$ cat config.mk
export PLATFORM = asap7
export DESIGN_NAME = pipe_ctrl_flat
export DESIGN_NICKNAME = d
export VERILOG_FILES = /design/src/rtl/pipe_ctrl_pkg.sv /design/src/rtl/pipe_ctrl_if.sv /design/src/rtl/pipe_ctrl_sat_counter.sv /design/src/rtl/pipe_ctrl.sv /design/src/flat_wrapper.sv
export SDC_FILE = /design/constraint.sdc
export NUM_CORES = 1
export LEC_CHECK = 0
export ABC_AREA = 1
export ABC_CLOCK_PERIOD_IN_PS = 1175
export BUFFER_PORTS_ARGS = -buffer_cell BUFx2_ASAP7_75t_R
export CORE_ASPECT_RATIO = 0.5
export CORE_UTILIZATION = 60
export CORNER = TC
export CTS_BUF_LIST = BUFx8_ASAP7_75t_R BUFx16f_ASAP7_75t_R
export CTS_CLUSTER_DIAMETER = 15
export CTS_CLUSTER_SIZE = 10
export DETAILED_ROUTE_END_ITERATION = 6
export HOLD_SLACK_MARGIN = 12.0
export PLACE_DENSITY = 0.83
export SLEW_MARGIN = 0
export SYNTH_ARGS = -nofsm -noshare
export SYNTH_HDL_FRONTEND = slang
export SYNTH_HIERARCHICAL = 1
export SYNTH_MINIMUM_KEEP_SIZE = 0
export SYNTH_SLANG_ARGS = --single-unit
$ cat constraint.sdc
# times in ps, capacitances in fF
create_clock -name i_clk -period 1175 [get_ports i_clk]
set_clock_uncertainty 20 [all_clocks]
set_input_delay 293.75 -clock i_clk [delete_from_list [all_inputs] [get_ports i_clk]]
set_output_delay 293.75 -clock i_clk [all_outputs]
set_load 3 [all_outputs]
$ cat src/rtl/pipe_ctrl_pkg.sv
// Shared pipeline-control defines: FSM encodings and ID/EX control-bundle bit positions.
// The bit positions are also used by the decode stage when it packs the bundle.
package pipe_ctrl_pkg;

  typedef enum logic [1:0] {
    ST_RUN      = 2'd0,
    ST_MEM_WAIT = 2'd1,
    ST_HALT     = 2'd2
  } state_e;

  localparam int CTRL_W          = 16;
  localparam int CTRL_REG_WE     = 15;
  localparam int CTRL_MEM_TO_REG = 4;
  localparam int CTRL_MEM_WE     = 3;

  // A load writes a register from memory and does not write memory.
  function automatic logic is_load(input logic reg_we, input logic mem_to_reg, input logic mem_we);
    return reg_we & mem_to_reg & ~mem_we;
  endfunction

endpackage

$ cat src/rtl/pipe_ctrl_if.sv
// Hazard inputs and stage controls between the pipeline datapath and pipe_ctrl.
// master = datapath side (drives hazard info), slave = the controller.
interface pipe_ctrl_if #(
  parameter int CNT_W = 32
);
  import pipe_ctrl_pkg::*;

  logic [4:0]        i_id_rs1_addr;
  logic [4:0]        i_id_rs2_addr;
  logic [4:0]        i_idex_rd_addr;
  logic [CTRL_W-1:0] i_idex_ctrl;
  logic              i_ex_redirect;
  logic              i_mem_req;
  logic              i_mem_ack;

  logic              o_pc_stall;
  logic              o_ifid_stall;
  logic              o_ifid_flush;
  logic              o_idex_stall;
  logic              o_idex_flush;
  logic              o_exmem_stall;
  logic              o_memwb_flush;
  logic              o_mem_err;
  logic [1:0]        o_state;
  logic [CNT_W-1:0]  o_stall_cnt;
  logic [CNT_W-1:0]  o_flush_cnt;

  modport master (
    output i_id_rs1_addr, i_id_rs2_addr, i_idex_rd_addr, i_idex_ctrl,
           i_ex_redirect, i_mem_req, i_mem_ack,
    input  o_pc_stall, o_ifid_stall, o_ifid_flush, o_idex_stall, o_idex_flush,
           o_exmem_stall, o_memwb_flush, o_mem_err, o_state, o_stall_cnt, o_flush_cnt
  );

  modport slave (
    input  i_id_rs1_addr, i_id_rs2_addr, i_idex_rd_addr, i_idex_ctrl,
           i_ex_redirect, i_mem_req, i_mem_ack,
    output o_pc_stall, o_ifid_stall, o_ifid_flush, o_idex_stall, o_idex_flush,
           o_exmem_stall, o_memwb_flush, o_mem_err, o_state, o_stall_cnt, o_flush_cnt
  );

endinterface

$ cat src/rtl/pipe_ctrl_sat_counter.sv
// Saturating up-counter with synchronous clear; holds at all-ones instead of wrapping.
// Registered output, one cycle from inc to count update.
module sat_counter #(
  parameter int WIDTH = 32
) (
  input  logic             clk,
  input  logic             clr,
  input  logic             inc,
  output logic [WIDTH-1:0] count
);

  always_ff @(posedge clk) begin
    if (clr)
      count <= '0;
    else if (inc && (count != '1))
      count <= count + WIDTH'(1);
  end

endmodule

$ cat src/rtl/pipe_ctrl.sv
// 5-stage pipeline sequencer: load-use, redirect and data-memory wait handling with timeout halt.
// Control outputs are Mealy (same cycle); state, wait counter, error flag and perf counters are registered.
module pipe_ctrl
  import pipe_ctrl_pkg::*;
#(
  parameter int MEM_TIMEOUT = 16,
  parameter int CNT_W       = 32
) (
  input  logic          i_clk,
  input  logic          i_reset,
  pipe_ctrl_if.slave    bus
);

  localparam int                WAIT_W    = (MEM_TIMEOUT > 1) ? $clog2(MEM_TIMEOUT) : 1;
  localparam logic [WAIT_W-1:0] WAIT_LAST = WAIT_W'(MEM_TIMEOUT - 1);

  state_e            state, state_nxt;
  logic [WAIT_W-1:0] wait_cnt, wait_nxt;
  logic              mem_err, mem_err_nxt;

  logic load_in_ex, load_use, mem_busy;
  logic pc_stall, ifid_stall, ifid_flush, idex_stall, idex_flush, exmem_stall, memwb_flush;

  // Only the load-detect bits of the bundle matter here.
  logic unused_ctrl_bits;
  assign unused_ctrl_bits = ^{bus.i_idex_ctrl[14:5], bus.i_idex_ctrl[2:0]};

  assign load_in_ex = is_load(bus.i_idex_ctrl[CTRL_REG_WE],
                              bus.i_idex_ctrl[CTRL_MEM_TO_REG],
                              bus.i_idex_ctrl[CTRL_MEM_WE]);

  // rs2 compared for every format: a spurious stall is cheaper than decoding the format here.
  assign load_use = load_in_ex && (bus.i_idex_rd_addr != 5'd0) &&
                    ((bus.i_idex_rd_addr == bus.i_id_rs1_addr) ||
                     (bus.i_idex_rd_addr == bus.i_id_rs2_addr));

  assign mem_busy = bus.i_mem_req & ~bus.i_mem_ack;

  always_ff @(posedge i_clk) begin
    if (i_reset) begin
      state    <= ST_RUN;
      wait_cnt <= '0;
      mem_err  <= 1'b0;
    end else begin
      state    <= state_nxt;
      wait_cnt <= wait_nxt;
      mem_err  <= mem_err_nxt;
    end
  end

  always_comb begin
    state_nxt   = state;
    wait_nxt    = wait_cnt;
    mem_err_nxt = mem_err;
    pc_stall    = 1'b0;
    ifid_stall  = 1'b0;
    ifid_flush  = 1'b0;
    idex_stall  = 1'b0;
    idex_flush  = 1'b0;
    exmem_stall = 1'b0;
    memwb_flush = 1'b0;

    unique case (state)
      ST_RUN: begin
        if (mem_busy) begin
          state_nxt = ST_MEM_WAIT;
          wait_nxt  = '0;
        end
      end
      ST_MEM_WAIT: begin
        wait_nxt = wait_cnt + WAIT_W'(1);
        if (bus.i_mem_ack) begin
          state_nxt = ST_RUN;
        end else if (wait_cnt == WAIT_LAST) begin
          state_nxt   = ST_HALT;
          mem_err_nxt = 1'b1;
        end
      end
      ST_HALT: state_nxt = ST_HALT;
      default: state_nxt = ST_RUN;
    endcase

    // Redirect is deliberately ignored under mem_busy: EX is frozen so it re-presents on release.
    if (!i_reset) begin
      if ((state == ST_HALT) || mem_busy) begin
        pc_stall    = 1'b1;
        ifid_stall  = 1'b1;
        idex_stall  = 1'b1;
        exmem_stall = 1'b1;
        memwb_flush = 1'b1;
      end else if (bus.i_ex_redirect) begin
        ifid_flush = 1'b1;
        idex_flush = 1'b1;
      end else if (load_use) begin
        pc_stall   = 1'b1;
        ifid_stall = 1'b1;
        idex_flush = 1'b1;
      end
    end
  end

  assign bus.o_pc_stall    = pc_stall;
  assign bus.o_ifid_stall  = ifid_stall;
  assign bus.o_ifid_flush  = ifid_flush;
  assign bus.o_idex_stall  = idex_stall;
  assign bus.o_idex_flush  = idex_flush;
  assign bus.o_exmem_stall = exmem_stall;
  assign bus.o_memwb_flush = memwb_flush;
  assign bus.o_mem_err     = mem_err;
  assign bus.o_state       = state;

  sat_counter #(.WIDTH(CNT_W)) u_stall_cnt (
    .clk   (i_clk),
    .clr   (i_reset),
    .inc   (pc_stall),
    .count (bus.o_stall_cnt)
  );

  sat_counter #(.WIDTH(CNT_W)) u_flush_cnt (
    .clk   (i_clk),
    .clr   (i_reset),
    .inc   (ifid_flush),
    .count (bus.o_flush_cnt)
  );

endmodule
$ cat src/flat_wrapper.sv
// flat-port wrapper written by rule: the top's interface ports become plain ports
module pipe_ctrl_flat import pipe_ctrl_pkg::*;
#(
  parameter int MEM_TIMEOUT = 16,
  parameter int CNT_W       = 32
)
  (i_clk, i_reset, bus_i_id_rs1_addr, bus_i_id_rs2_addr, bus_i_idex_rd_addr, bus_i_idex_ctrl, bus_i_ex_redirect, bus_i_mem_req, bus_i_mem_ack, bus_o_pc_stall, bus_o_ifid_stall, bus_o_ifid_flush, bus_o_idex_stall, bus_o_idex_flush, bus_o_exmem_stall, bus_o_memwb_flush, bus_o_mem_err, bus_o_state, bus_o_stall_cnt, bus_o_flush_cnt);
  pipe_ctrl_if #(.CNT_W(CNT_W)) bus_i ();
  input  logic i_clk;
  input  logic i_reset;
  input wire logic [$bits(bus_i.i_id_rs1_addr)-1:0] bus_i_id_rs1_addr;
  input wire logic [$bits(bus_i.i_id_rs2_addr)-1:0] bus_i_id_rs2_addr;
  input wire logic [$bits(bus_i.i_idex_rd_addr)-1:0] bus_i_idex_rd_addr;
  input wire logic [$bits(bus_i.i_idex_ctrl)-1:0] bus_i_idex_ctrl;
  input wire logic [$bits(bus_i.i_ex_redirect)-1:0] bus_i_ex_redirect;
  input wire logic [$bits(bus_i.i_mem_req)-1:0] bus_i_mem_req;
  input wire logic [$bits(bus_i.i_mem_ack)-1:0] bus_i_mem_ack;
  output wire logic [$bits(bus_i.o_pc_stall)-1:0] bus_o_pc_stall;
  output wire logic [$bits(bus_i.o_ifid_stall)-1:0] bus_o_ifid_stall;
  output wire logic [$bits(bus_i.o_ifid_flush)-1:0] bus_o_ifid_flush;
  output wire logic [$bits(bus_i.o_idex_stall)-1:0] bus_o_idex_stall;
  output wire logic [$bits(bus_i.o_idex_flush)-1:0] bus_o_idex_flush;
  output wire logic [$bits(bus_i.o_exmem_stall)-1:0] bus_o_exmem_stall;
  output wire logic [$bits(bus_i.o_memwb_flush)-1:0] bus_o_memwb_flush;
  output wire logic [$bits(bus_i.o_mem_err)-1:0] bus_o_mem_err;
  output wire logic [$bits(bus_i.o_state)-1:0] bus_o_state;
  output wire logic [$bits(bus_i.o_stall_cnt)-1:0] bus_o_stall_cnt;
  output wire logic [$bits(bus_i.o_flush_cnt)-1:0] bus_o_flush_cnt;
  assign bus_i.i_id_rs1_addr = bus_i_id_rs1_addr;
  assign bus_i.i_id_rs2_addr = bus_i_id_rs2_addr;
  assign bus_i.i_idex_rd_addr = bus_i_idex_rd_addr;
  assign bus_i.i_idex_ctrl = bus_i_idex_ctrl;
  assign bus_i.i_ex_redirect = bus_i_ex_redirect;
  assign bus_i.i_mem_req = bus_i_mem_req;
  assign bus_i.i_mem_ack = bus_i_mem_ack;
  assign bus_o_pc_stall = bus_i.o_pc_stall;
  assign bus_o_ifid_stall = bus_i.o_ifid_stall;
  assign bus_o_ifid_flush = bus_i.o_ifid_flush;
  assign bus_o_idex_stall = bus_i.o_idex_stall;
  assign bus_o_idex_flush = bus_i.o_idex_flush;
  assign bus_o_exmem_stall = bus_i.o_exmem_stall;
  assign bus_o_memwb_flush = bus_i.o_memwb_flush;
  assign bus_o_mem_err = bus_i.o_mem_err;
  assign bus_o_state = bus_i.o_state;
  assign bus_o_stall_cnt = bus_i.o_stall_cnt;
  assign bus_o_flush_cnt = bus_i.o_flush_cnt;
  pipe_ctrl #(.MEM_TIMEOUT(MEM_TIMEOUT), .CNT_W(CNT_W)) u_core (.i_clk(i_clk), .i_reset(i_reset), .bus(bus_i));
endmodule
==> summary.md, run 1 <==
| Metric | Value |
|---|---|
| Fill cells | 755 |
| Post-place instance area | 86.2 sq um |
| Die ar. | 186 sq um |
| Maximum fanout along the worst path | 26 |
| Worst-path clk slew | 15 ps |
| Core area | 127 sq um |
| Post-synthesis adder-cell area fraction | 0 |
| Total grt overflow | 0 |
| Io pins | 110 |
| H-tree depth | 3 |
| TNS Setup | 0 ps |
| Sequential fraction of the synthesis area | 0.259 |
| Total CTS buffers | 9 |
| Post-Place Cells | 844 |
| Row Count | 29 |
| CP endpoint kind | output port |
| CTS Root Buffer Type | BUFx8 |
| Worst-margin pin slew | 212 ps |
| Yosys top cell area share | 0.259 |
| Leakage | 75.3 nW |
| Hold Path Class | reg2reg |
| Simple-gate share of the synthesized area | 0.421 |
| Clk Latency, worst-skew pair | 54 ps |
| Largest net degree at the start of global routing | 27 |
| Synth Register Bits | 71 |
| Port bufs | 96 |
| Compound-cell area share of the yosys netlist | 0.205 |
| Cell mode on critical path | BUFx2 |
| Main area contributors after synthesis | DFFHQNx1 26%, NOR2x1 16%, NAND2x1 11% |
| GRT Overall Usage | 0.104 |
| Die Wd | 18.3 um |
| Vias | 5849 |
| Setup Crit Path Kind | in2out |
| Router iterations before antenna repair | 4 |
| Post-route ant nets | 0 |
| Top-count cell post-synth | NOR2x1 |
| Worst hold margin | 34.1 ps |
| R2R depth | 9 |
| Layout Nets | 833 |
| Worst hold stages | 1 |
| CTS max path bufs | 2 |
| Max incr delay on CP | 67 ps |
| DP Wirelength | 1230 um |
| Setup crit start kind | primary input |
| Main synth FF type | DFFHQNx1 |
| Peak supply drop | 634 uV |
| Final Cycle Share | 0.728 |
| Power Dens Cells | 1680 mW/mm^2 |
| Syn Area/Cell | 0.112 sq um |
| Fin. Hold Viols | 0 |
| DR iter-0 viols | 73 |
| Initial Utilization | 0.627 |
| M4 WL | 118 um |
| Max Cap Viol | 0 |
| Slew headroom | 0.337 |
| Asr flop ratio synth | 0 |
| Slew Viols, Final | 0 |
| First-pass GRT wire length | 2520 um |
| Wire length on M2 | 573 um |
| Largest family of logic cells by synthesized area | simple AND/OR/NAND/NOR gates |
| Remaining DRCs | 0 |
| Netlist cell types | 33 |
| Cell taking the most area after synthesis | DFFHQNx1 |
| Chain of cells forming the critical path | BUFx2 > INVx1 > AND2x4 > INVx2 > OAI21x1 > BUFx2 |
| Setup Buffers After CTS | 0 |
| CTS tree | done |
| Fin util | 0.695 |
| Xor and xnor area share after synthesis | 0.0241 |
| CTS Hold Buffers Added | 0 |
| Area growth, synth to finish | 10.8% |
| Synthesized instance count | 711 |
| Share of layout cells above drive strength 1 | 0.274 |
| PostCTS Resize Cnt | 0 |
| Antenna diodes | 0 |
| Fin area | 88.4 sq um |
| Die height | 10.2 um |
| Syn Nets | 747 |
| Routed len/inst | 1.80 um |
| M3 wire length | 798 um |
| Drt total wl | 1550 um |
| Vias in the first global route | 5553 |
| Final Non-Filler Cells | 860 |
| Final setup fails | 0 |
| Worst R2R Setup Slack | 701 ps |
| Min cycle time layout | 855 ps |
| Synth warn | 35 |
| Critical Path RT | 861 ps |
| Max Freq | 1170 MHz |
| WP data arrival | 542 ps |
| Synth top cells by count | 148 x NOR2x1, 101 x INVx1, 97 x NAND2x1 |
| Clock sink count | 71 |
| Synth Cell Area | 79.8 sq um |
| RSZ-0062 raised after global routing | no |
| Critical-path top delay cell | BUFx2 |
| Outcome | finished, final reports clean |
| Vias/cell | 6.80 |
| RD Place Congestion | 0.557 |
[power breakdown]
group,internal (mW),leakage (nW),switching (mW)
Combinational,0.00636,56.9,0.00934
Clock,0.0328,2.88,0.0266
Sequential,0.0725,15.6,0.00112
[cell type report]
type | count | area, sq um | area share
multi-input cells | 512 | 51.9 | 0.587
flip-flops and latches | 71 | 20.7 | 0.234
repair buffers | 98 | 7.17 | 0.0811
inverters | 105 | 4.72 | 0.0534
clock buffers | 11 | 1.92 | 0.0218
well taps | 58 | 1.69 | 0.0191
clock inverters | 5 | 0.292 | 0.00330
[registers in the layout, indices dropped and copies added, names as in the netlist]
name / flops
u_core/wait_cnt: 4
u_core/u_flush_cnt/count: 32
u_core/bus.o_mem_err: 1
u_core/bus.o_state: 2
u_core/u_stall_cnt/count: 32
[worst max-delay path, delay by kind of cell]
family / cells / cell delay (ps)
simple gates: 1 / 37
compound gates: 1 / 37
buf+inv: 4 / 167
[per-layer routing]
metal,share of wire,up-vias,global-route usage
M7,0,-,0
M1,-,2386,-
M2,0.37,3097,0.212
M4,0.076,82,0.0302
M6,0,0,0
M5,0.039,0,0.0275
M3,0.51,284,0.230
[final timing paths]
check	from	endpoint
hold / removal	u_core/bus.o_mem_err	u_core/bus.o_mem_err
hold reg to reg	u_core/bus.o_mem_err	u_core/bus.o_mem_err
setup / recovery	i_reset	bus_o_ifid_stall
setup reg to reg	u_core/bus.o_state[1]	u_core/u_flush_cnt/count[28]
[stage by stage]
| step | setup slack (ps) | total power [mW] |
|---|---|---|
| 6_report | 320 | 0.149 |
| 5_1_grt | 311 | 0.152 |
| 3_5_place_dp | 322 | 0.0918 |
| 3_3_place_gp | 322 | 0.0916 |
| 4_1_cts | 321 | 0.150 |
| 2_1_floorplan | 428 | 0.0894 |
[cells by family after synthesis]
group,after synthesis
buffers and inverters,128
AOI/OAI and AO/OA,148
and+or+nand+nor,352
DFF,71
xor gates and xnor gates,12
[layout by cell type (no fill, tap or decap), types with 3 or more instances in the layout]
| cell | Yosys | layout |
|---|---|---|
| OR3x1 | 9 | 9 |
| NAND3x1 | 10 | 10 |
| XOR2x2 | 3 | 3 |
| INVx2 | 2 | 3 |
| NOR2x2 | 8 | 8 |
| NAND2x1 | 97 | 97 |
| NOR2x1 | 148 | 148 |
| OAI21x1 | 58 | 58 |
| AOI21x1 | 39 | 39 |
| BUFx8 | 2 | 11 |
| OR2x4 | 4 | 4 |
| DFFHQNx1 | 71 | 71 |
| INVx1 | 101 | 103 |
| NAND2x2 | 12 | 12 |
| AND3x1 | 18 | 18 |
| BUFx2 | 12 | 96 |
| XNOR2x2 | 9 | 9 |
| OA21x2 | 31 | 31 |
| OR2x2 | 7 | 7 |
| AO21x1 | 17 | 17 |
| AND2x2 | 24 | 24 |
| NOR3x1 | 9 | 9 |
Power figures use the tool's default switching activity.
==> inputs of run 2 (changes only) <==
ABC_CLOCK_PERIOD_IN_PS = 830   (was 1175)
CORE_UTILIZATION = 58   (was 60)
PLACE_DENSITY = 0.8   (was 0.83)
clock period = 830 ps   (was 1175 ps; I/O delays follow)
==> run 2 against run 1 <==
  * Register-to-register slack worse by 340 ps
  * Sequential power is 41% higher
  * Cell count is 0.35% higher
  * First-iteration DRC count is 1.4% higher
  * Via count is 0.65% higher
  * Combinational power is 42% higher
  * Non-clock buffer count is 1 higher
  * Largest power group unchanged
==> summary.md, run 2 (synthesis gave the netlist of run 1 again) <==
| Metric | Value |
|---|---|
| Outcome | finished, final reports clean |
| Antenna diodes | 0 (unchanged) |
| Area growth, synth to finish | 10.8% (unchanged) |
| WP buf/inv | 4 (unchanged) |
| Reg power frac | 0.504 (+0.009) |
| Initial Utilization | 0.596 (-0.0308) |
| Most frequent cells in the layout | 148 x NOR2x1, 103 x INVx1, 97 x NAND2x1, 96 x BUFx2, 71 x DFFHQNx1 |
| Fin. Hold Viols | 0 (unchanged) |
| CTS max path bufs | 2 (unchanged) |
| DP Wirelength | 1250 um (+1.7%) |
| Slew Viols, Final | 0 (unchanged) |
| First-pass GRT wire length | 2550 um (+1.2%) |
| Commonest non-fill, non-tap cell in the layout | NOR2x1 |
| Clk Latency, worst-skew pair | 54 ps (about the same) |
| PostCTS Resize Cnt | 0 (unchanged) |
| Total design power | 0.207 mW (+39%) |
| WP data arrival | 420 ps (-121 ps) |
| CP endpoint | bus_o_pc_stall |
| TNS Setup | 0 ps (unchanged) |
| H-tree depth | 3 (unchanged) |
| Post-place instance area | 86.4 sq um (+0.17%) |
| Critical-path top delay cell | BUFx2 |
| Fin area | 88.4 sq um (unchanged) |
| Layout Nets | 834 (+0.12%) |
| Maximum fanout along the worst path | 16 (-38%) |
| Worst-path clk slew | 16 ps (about the same) |
| Share of total power in combinational logic | 0.109 (+0.003) |
| CTS tree | done |
| Total grt overflow | 0 (unchanged) |
| RD Place Congestion | 0.585 (+5.1%) |
| Setup crit start kind | primary input |
| Top flop regs | u_core/u_flush_cnt/count x32, u_core/u_stall_cnt/count x32, u_core/wait_cnt x4 |
| Remaining DRCs | 0 (unchanged) |
| Routed len/inst | 1.83 um (+1.1%) |
| Router iterations before antenna repair | 4 (unchanged) |
| Die height | 10.3 um (+1.4%) |
| Setup Buffers After CTS | 0 (unchanged) |
| GRT Overall Usage | 0.101 (-0.00223) |
| Internal power | 0.152 mW (+36%) |
| Core area | 134 sq um (+5.2%) |
| Min cycle time layout | 648 ps |
| Sw frac | 0.266 (+0.0170) |
| Max incr delay on CP | 45 ps (-22 ps) |
| Sw Pwr | 0.0550 mW (+48%) |
| Worst-margin pin slew | 207 ps (-4.80 ps) |
| M3 wire length | 816 um (+2.3%) |
| Die ar. | 191 sq um (+2.9%) |
| Total CTS buffers | 9 (unchanged) |
| R2R depth | 9 (unchanged) |
| Final setup fails | 0 (unchanged) |
| Vias in the first global route | 5591 (+0.68%) |
| Max Freq | 1540 MHz |
| Crit path depth | 6 (unchanged) |
| Power Dens Cells | 2340 mW/mm^2 (+39%) |
| Share of layout cells above drive strength 1 | 0.275 (+0.000904) |
| Die Wd | 18.6 um (+1.5%) |
| CP endpoint kind | output port |
| Hold Path Class | reg2reg |
| Largest net degree at the start of global routing | 24 (-11%) |
| Port bufs | 96 (unchanged) |
| M4 WL | 133 um (+13%) |
| Critical Path RT | 603 ps (-259 ps) |
| Leakage | 75.2 nW (-0.16%) |
| CTS Hold Buffers Added | 0 (unchanged) |
| Cell family with most CP delay | buffers and inverters |
| Drt total wl | 1580 um (+1.5%) |
| Worst R2R Setup Slack | 361 ps (-340 ps) |
| RSZ-0062 raised after global routing | no |
| Final Cycle Share | 0.780 |
| Reg2reg end | u_core/u_flush_cnt/count[29] |
| Final Non-Filler Cells | 863 (+0.35%) |
| Wire length on M2 | 573 um (unchanged) |
| Vias/cell | 6.82 (+0.30%) |
| Worst setup path start | i_reset |
| Fill cells | 810 (+7.3%) |
| Vias | 5887 (+0.65%) |
| Post-Place Cells | 847 (+0.36%) |
| Setup slack at placement | 183 ps (-139 ps) |
| Slew headroom | 0.352 (+0.0150) |
| CTS Root Buffer Type | BUFx8 |
| Post-route ant nets | 0 (unchanged) |
| Peak supply drop | 1280 uV (+100%) |
| Fin util | 0.661 (-0.0341) |
| Final worst setup slack | 182 ps (-137 ps) |
| Io pins | 110 (unchanged) |
| DR iter-0 viols | 74 (+1.4%) |
| Clock share of power | 0.387 (-0.012) |
| Chain of cells forming the critical path | BUFx2 > INVx1 > AND2x4 > INVx2 > OAI21x1 > BUFx2 |
| Worst hold margin | 34.1 ps (-0.0300 ps) |
| Setup Crit Path Kind | in2out |
| Clock sink count | 71 (unchanged) |
| Row Count | 30 (+3.4%) |
| Critical R2R Launch | u_core/bus.o_state[1] |
| Max Cap Viol | 0 (unchanged) |
| Cell mode on critical path | BUFx2 |
-- run 2: changes by cell type in the layout (fill, tap and decap cells not counted), sizes merged --
cell	change
INV	+2
BUF	-1
-- run 2: power groups by stage --
stage	clock network (mW)	logic (mW)	registers (mW)
final	0.0801	0.0225	0.104
after global routing	0.0844	0.0235	0.104
after CTS	0.0808	0.0225	0.104
after detailed placement	0	0.0224	0.108
after global placement	0	0.0222	0.108
after floorplan	0	0.0195	0.107
-- run 2: how the worst min path moves through the flow --
stage                               startpoint                   end  slack (ps)  cells past startpoint
after floorplan           u_core/bus.o_mem_err  u_core/bus.o_mem_err          32                      1
after global placement    u_core/bus.o_mem_err  u_core/bus.o_mem_err          33                      1
after detailed placement  u_core/bus.o_mem_err  u_core/bus.o_mem_err          34                      1
after CTS                 u_core/bus.o_mem_err  u_core/bus.o_mem_err          34                      1
after global routing      u_core/bus.o_mem_err  u_core/bus.o_mem_err          37                      1
final                     u_core/bus.o_mem_err  u_core/bus.o_mem_err          34                      1
-- run 2: cell type report --
cell class / instances / area, sq um / share of cell area
multi-input combinational: 512 / 51.9 / 0.587
sequential: 71 / 20.7 / 0.234
timing repair buffer: 99 / 7.26 / 0.0821
inverter: 105 / 4.72 / 0.0534
tap: 60 / 1.75 / 0.0198
clock buffer: 9 / 1.57 / 0.0178
clock inverter: 7 / 0.496 / 0.00561
-- run 2: worst register-to-register path, stage by stage, from the launching register on --
cell and delay (ps):
DFFHQNx1 79, INVx2 22, NAND2x1 21, NAND2x1 17
OR2x2 30, NOR2x1 51, OAI21x1 105, INVx1 70
OAI21x1 24, AOI21x1 15
-- run 2: routing by layer --
metal,vias to the layer above,global-route usage,part of all wire
M1,2388,-,-
M2,3103,0.211,0.36
M3,311,0.223,0.52
M4,85,0.0308,0.084
M5,0,0.0251,0.032
M6,0,0,0
M7,-,0,0
==> inputs of run 3 (changes only) <==
ABC_CLOCK_PERIOD_IN_PS = 530   (was 830)
CORE_UTILIZATION = 52   (was 58)
PLACE_DENSITY = 0.76   (was 0.8)
clock period = 530 ps   (was 830 ps; I/O delays follow)
==> run 3 against run 2 <==
  * Combinational power rose by 57%
  * Sequential cell count stayed put
  * Design area is 0.51% higher
  * Utilization down 7.3 points
  * Via count is 1.7% lower
  * Critical path depth up 1
  * Global-route usage down 0.65 points
  * Setup slack got worse by 130 ps
  * Sequential share of layout area is 0.12 points lower
  * Worst hold slack barely moved
  * Largest cell class unchanged
  * Highest routed layer unchanged
==> summary.md, run 3 (synthesis gave the netlist of run 1 again) <==
| Metric | Value |
|---|---|
| Clock share of power | 0.390 (+0.003) |
| Total CTS buffers | 9 (unchanged) |
| Slew headroom | 0.618 (+0.266) |
| Drt total wl | 1560 um (-0.89%) |
| Die height | 10.8 um (+4.5%) |
| Initial Utilization | 0.528 (-0.0683) |
| Critical Path RT | 378 ps (-225 ps) |
| Final Cycle Share | 0.903 |
| Fin. Hold Viols | 0 (unchanged) |
| Routed len/inst | 1.79 um (-1.7%) |
| Worst-margin pin slew | 122 ps (-85.1 ps) |
| Max Cap Viol | 0 (unchanged) |
| GRT Overall Usage | 0.0949 (-0.00654) |
| Maximum fanout along the worst path | 11 (-5) |
| Slew Viols, Final | 0 (unchanged) |
| Final Non-Filler Cells | 870 (+0.81%) |
| Internal power | 0.242 mW (+60%) |
| CP endpoint kind | output port |
| Top flop regs | u_core/u_flush_cnt/count x32, u_core/u_stall_cnt/count x32, u_core/wait_cnt x4 |
| Vias/cell | 6.65 (-2.5%) |
| Layout Nets | 837 (+0.36%) |
| Port bufs | 96 (unchanged) |
| CTS max path bufs | 2 (unchanged) |
| Fin area | 88.9 sq um (+0.51%) |
| Clock sink count | 71 (unchanged) |
| CTS Hold Buffers Added | 0 (unchanged) |
| Area growth, synth to finish | 11.3% |
| Final worst setup slack | 51.2 ps (-131 ps) |
| Setup Buffers After CTS | 0 (unchanged) |
| Final setup fails | 0 (unchanged) |
| Commonest non-fill, non-tap cell in the layout | NOR2x1 |
| Antenna diodes | 0 (unchanged) |
| Vias | 5788 (-1.7%) |
| Hold Path Class | reg2reg |
| CTS tree | done |
| Setup slack at placement | 37.7 ps (-146 ps) |
| Sw Pwr | 0.0834 mW (+52%) |
| Die Wd | 19.5 um (+5.0%) |
| Largest net degree at the start of global routing | 26 (+8.3%) |
| Power Dens Cells | 3660 mW/mm^2 (+57%) |
| PostCTS Resize Cnt | 0 (unchanged) |
| Reg power frac | 0.502 (-0.002) |
| Most frequent cells in the layout | 148 x NOR2x1, 103 x INVx1, 97 x NAND2x1, 96 x BUFx2, 71 x DFFHQNx1 |
| Worst-path clk slew | 17 ps (about the same) |
| Core area | 151 sq um (+13%) |
| Router iterations before antenna repair | 3 (-1) |
| Area occupied by multi-input gates | 51.9 sq um (unchanged) |
| Share of layout cells above drive strength 1 | 0.278 (+0.00270) |
| Clk Latency, worst-skew pair | 55 ps (about the same) |
| Io pins | 110 (unchanged) |
| TNS Setup | 0 ps (unchanged) |
| DP Wirelength | 1260 um (+0.61%) |
| First-pass GRT wire length | 2570 um (+1.1%) |
| Outcome | finished, final reports clean |
| Setup Crit Path Kind | in2out |
| Register Area | 20.7 sq um (unchanged) |
| Vias in the first global route | 5721 (+2.3%) |
| Max Freq | 2090 MHz |
| Setup crit start kind | primary input |
| RSZ-0062 raised after global routing | no |
| DR iter-0 viols | 58 (-22%) |
| Share of total power in combinational logic | 0.109 (about the same) |
| Post-place instance area | 86.8 sq um (+0.51%) |
| Total grt overflow | 0 (unchanged) |
| Peak supply drop | 1550 uV (+21%) |
| WP data arrival | 326 ps (-94 ps) |
| Die ar. | 210 sq um (+9.8%) |
| Post-route ant nets | 0 (unchanged) |
| CTS Root Buffer Type | BUFx8 |
| Sw frac | 0.256 (-0.00968) |
| H-tree depth | 3 (unchanged) |
| Post-Place Cells | 854 (+0.83%) |
| Leakage | 75.8 nW (+0.82%) |
| Fill cells | 855 (+5.6%) |
| Min cycle time layout | 479 ps |
| RD Place Congestion | 0.578 (-1.2%) |
| Row Count | 32 (+6.7%) |
| Remaining DRCs | 0 (unchanged) |
## run 3: cell types whose count changed in the layout (fill, tap and decap cells not counted)
cell / before / now
BUFx3: 3 / 5
BUFx6f: 0 / 1
BUFx8: 9 / 10
INVx2: 2 / 5
INVx3: 4 / 1
INVx6: 1 / 0
## run 3: per-layer routing
layer  GRT usage  wire length, um
M7             0                0
M3         0.210              788
M4        0.0309              126
M6             0                0
M5        0.0233               64
M2         0.195              582
## run 3: power groups by stage
stage	Combinational, mW	Sequential [mW]	Clock [mW]
2_1_floorplan	0.0305	0.168	0
3_3_place_gp	0.0351	0.169	0
3_5_place_dp	0.0355	0.169	0
4_1_cts	0.0356	0.163	0.128
5_1_grt	0.0372	0.163	0.133
6_report	0.0354	0.163	0.127
## run 3: final cells by class
class | count | share of cell area
well taps | 64 | 0.0210
clock buffers | 10 | 0.0197
clock inverters | 6 | 0.00377
flip-flops and latches | 71 | 0.233
multi-input cells | 512 | 0.584
repair buffers | 102 | 0.0853
inverters | 105 | 0.0531
## run 3: final timing paths
kind                         start                      endpoint  slack [ps]  cells past startpoint
max          bus_i_idex_rd_addr[3]                bus_o_pc_stall          51                      7
min reg2reg   u_core/bus.o_mem_err          u_core/bus.o_mem_err          34                      1
min           u_core/bus.o_mem_err          u_core/bus.o_mem_err          34                      1
max reg2reg  u_core/bus.o_state[1]  u_core/u_stall_cnt/count[27]         113                     14
## run 3: critical path, stage by stage
cell     delay [ps]
BUFx2            19
XNOR2x2          37
NAND3x1          19
NOR2x1           15
OAI21x1          19
OAI21x1          41
BUFx2            43
## run 3: through the flow
stage	utilization	power, mW	hold slack (ps)
after global placement	0.574	0.204	33.5
final	0.588	0.326	34.1
after floorplan	-	0.198	31.8
after global routing	0.588	0.334	36.3
after detailed placement	0.574	0.204	34.4
after CTS	0.588	0.327	34.5
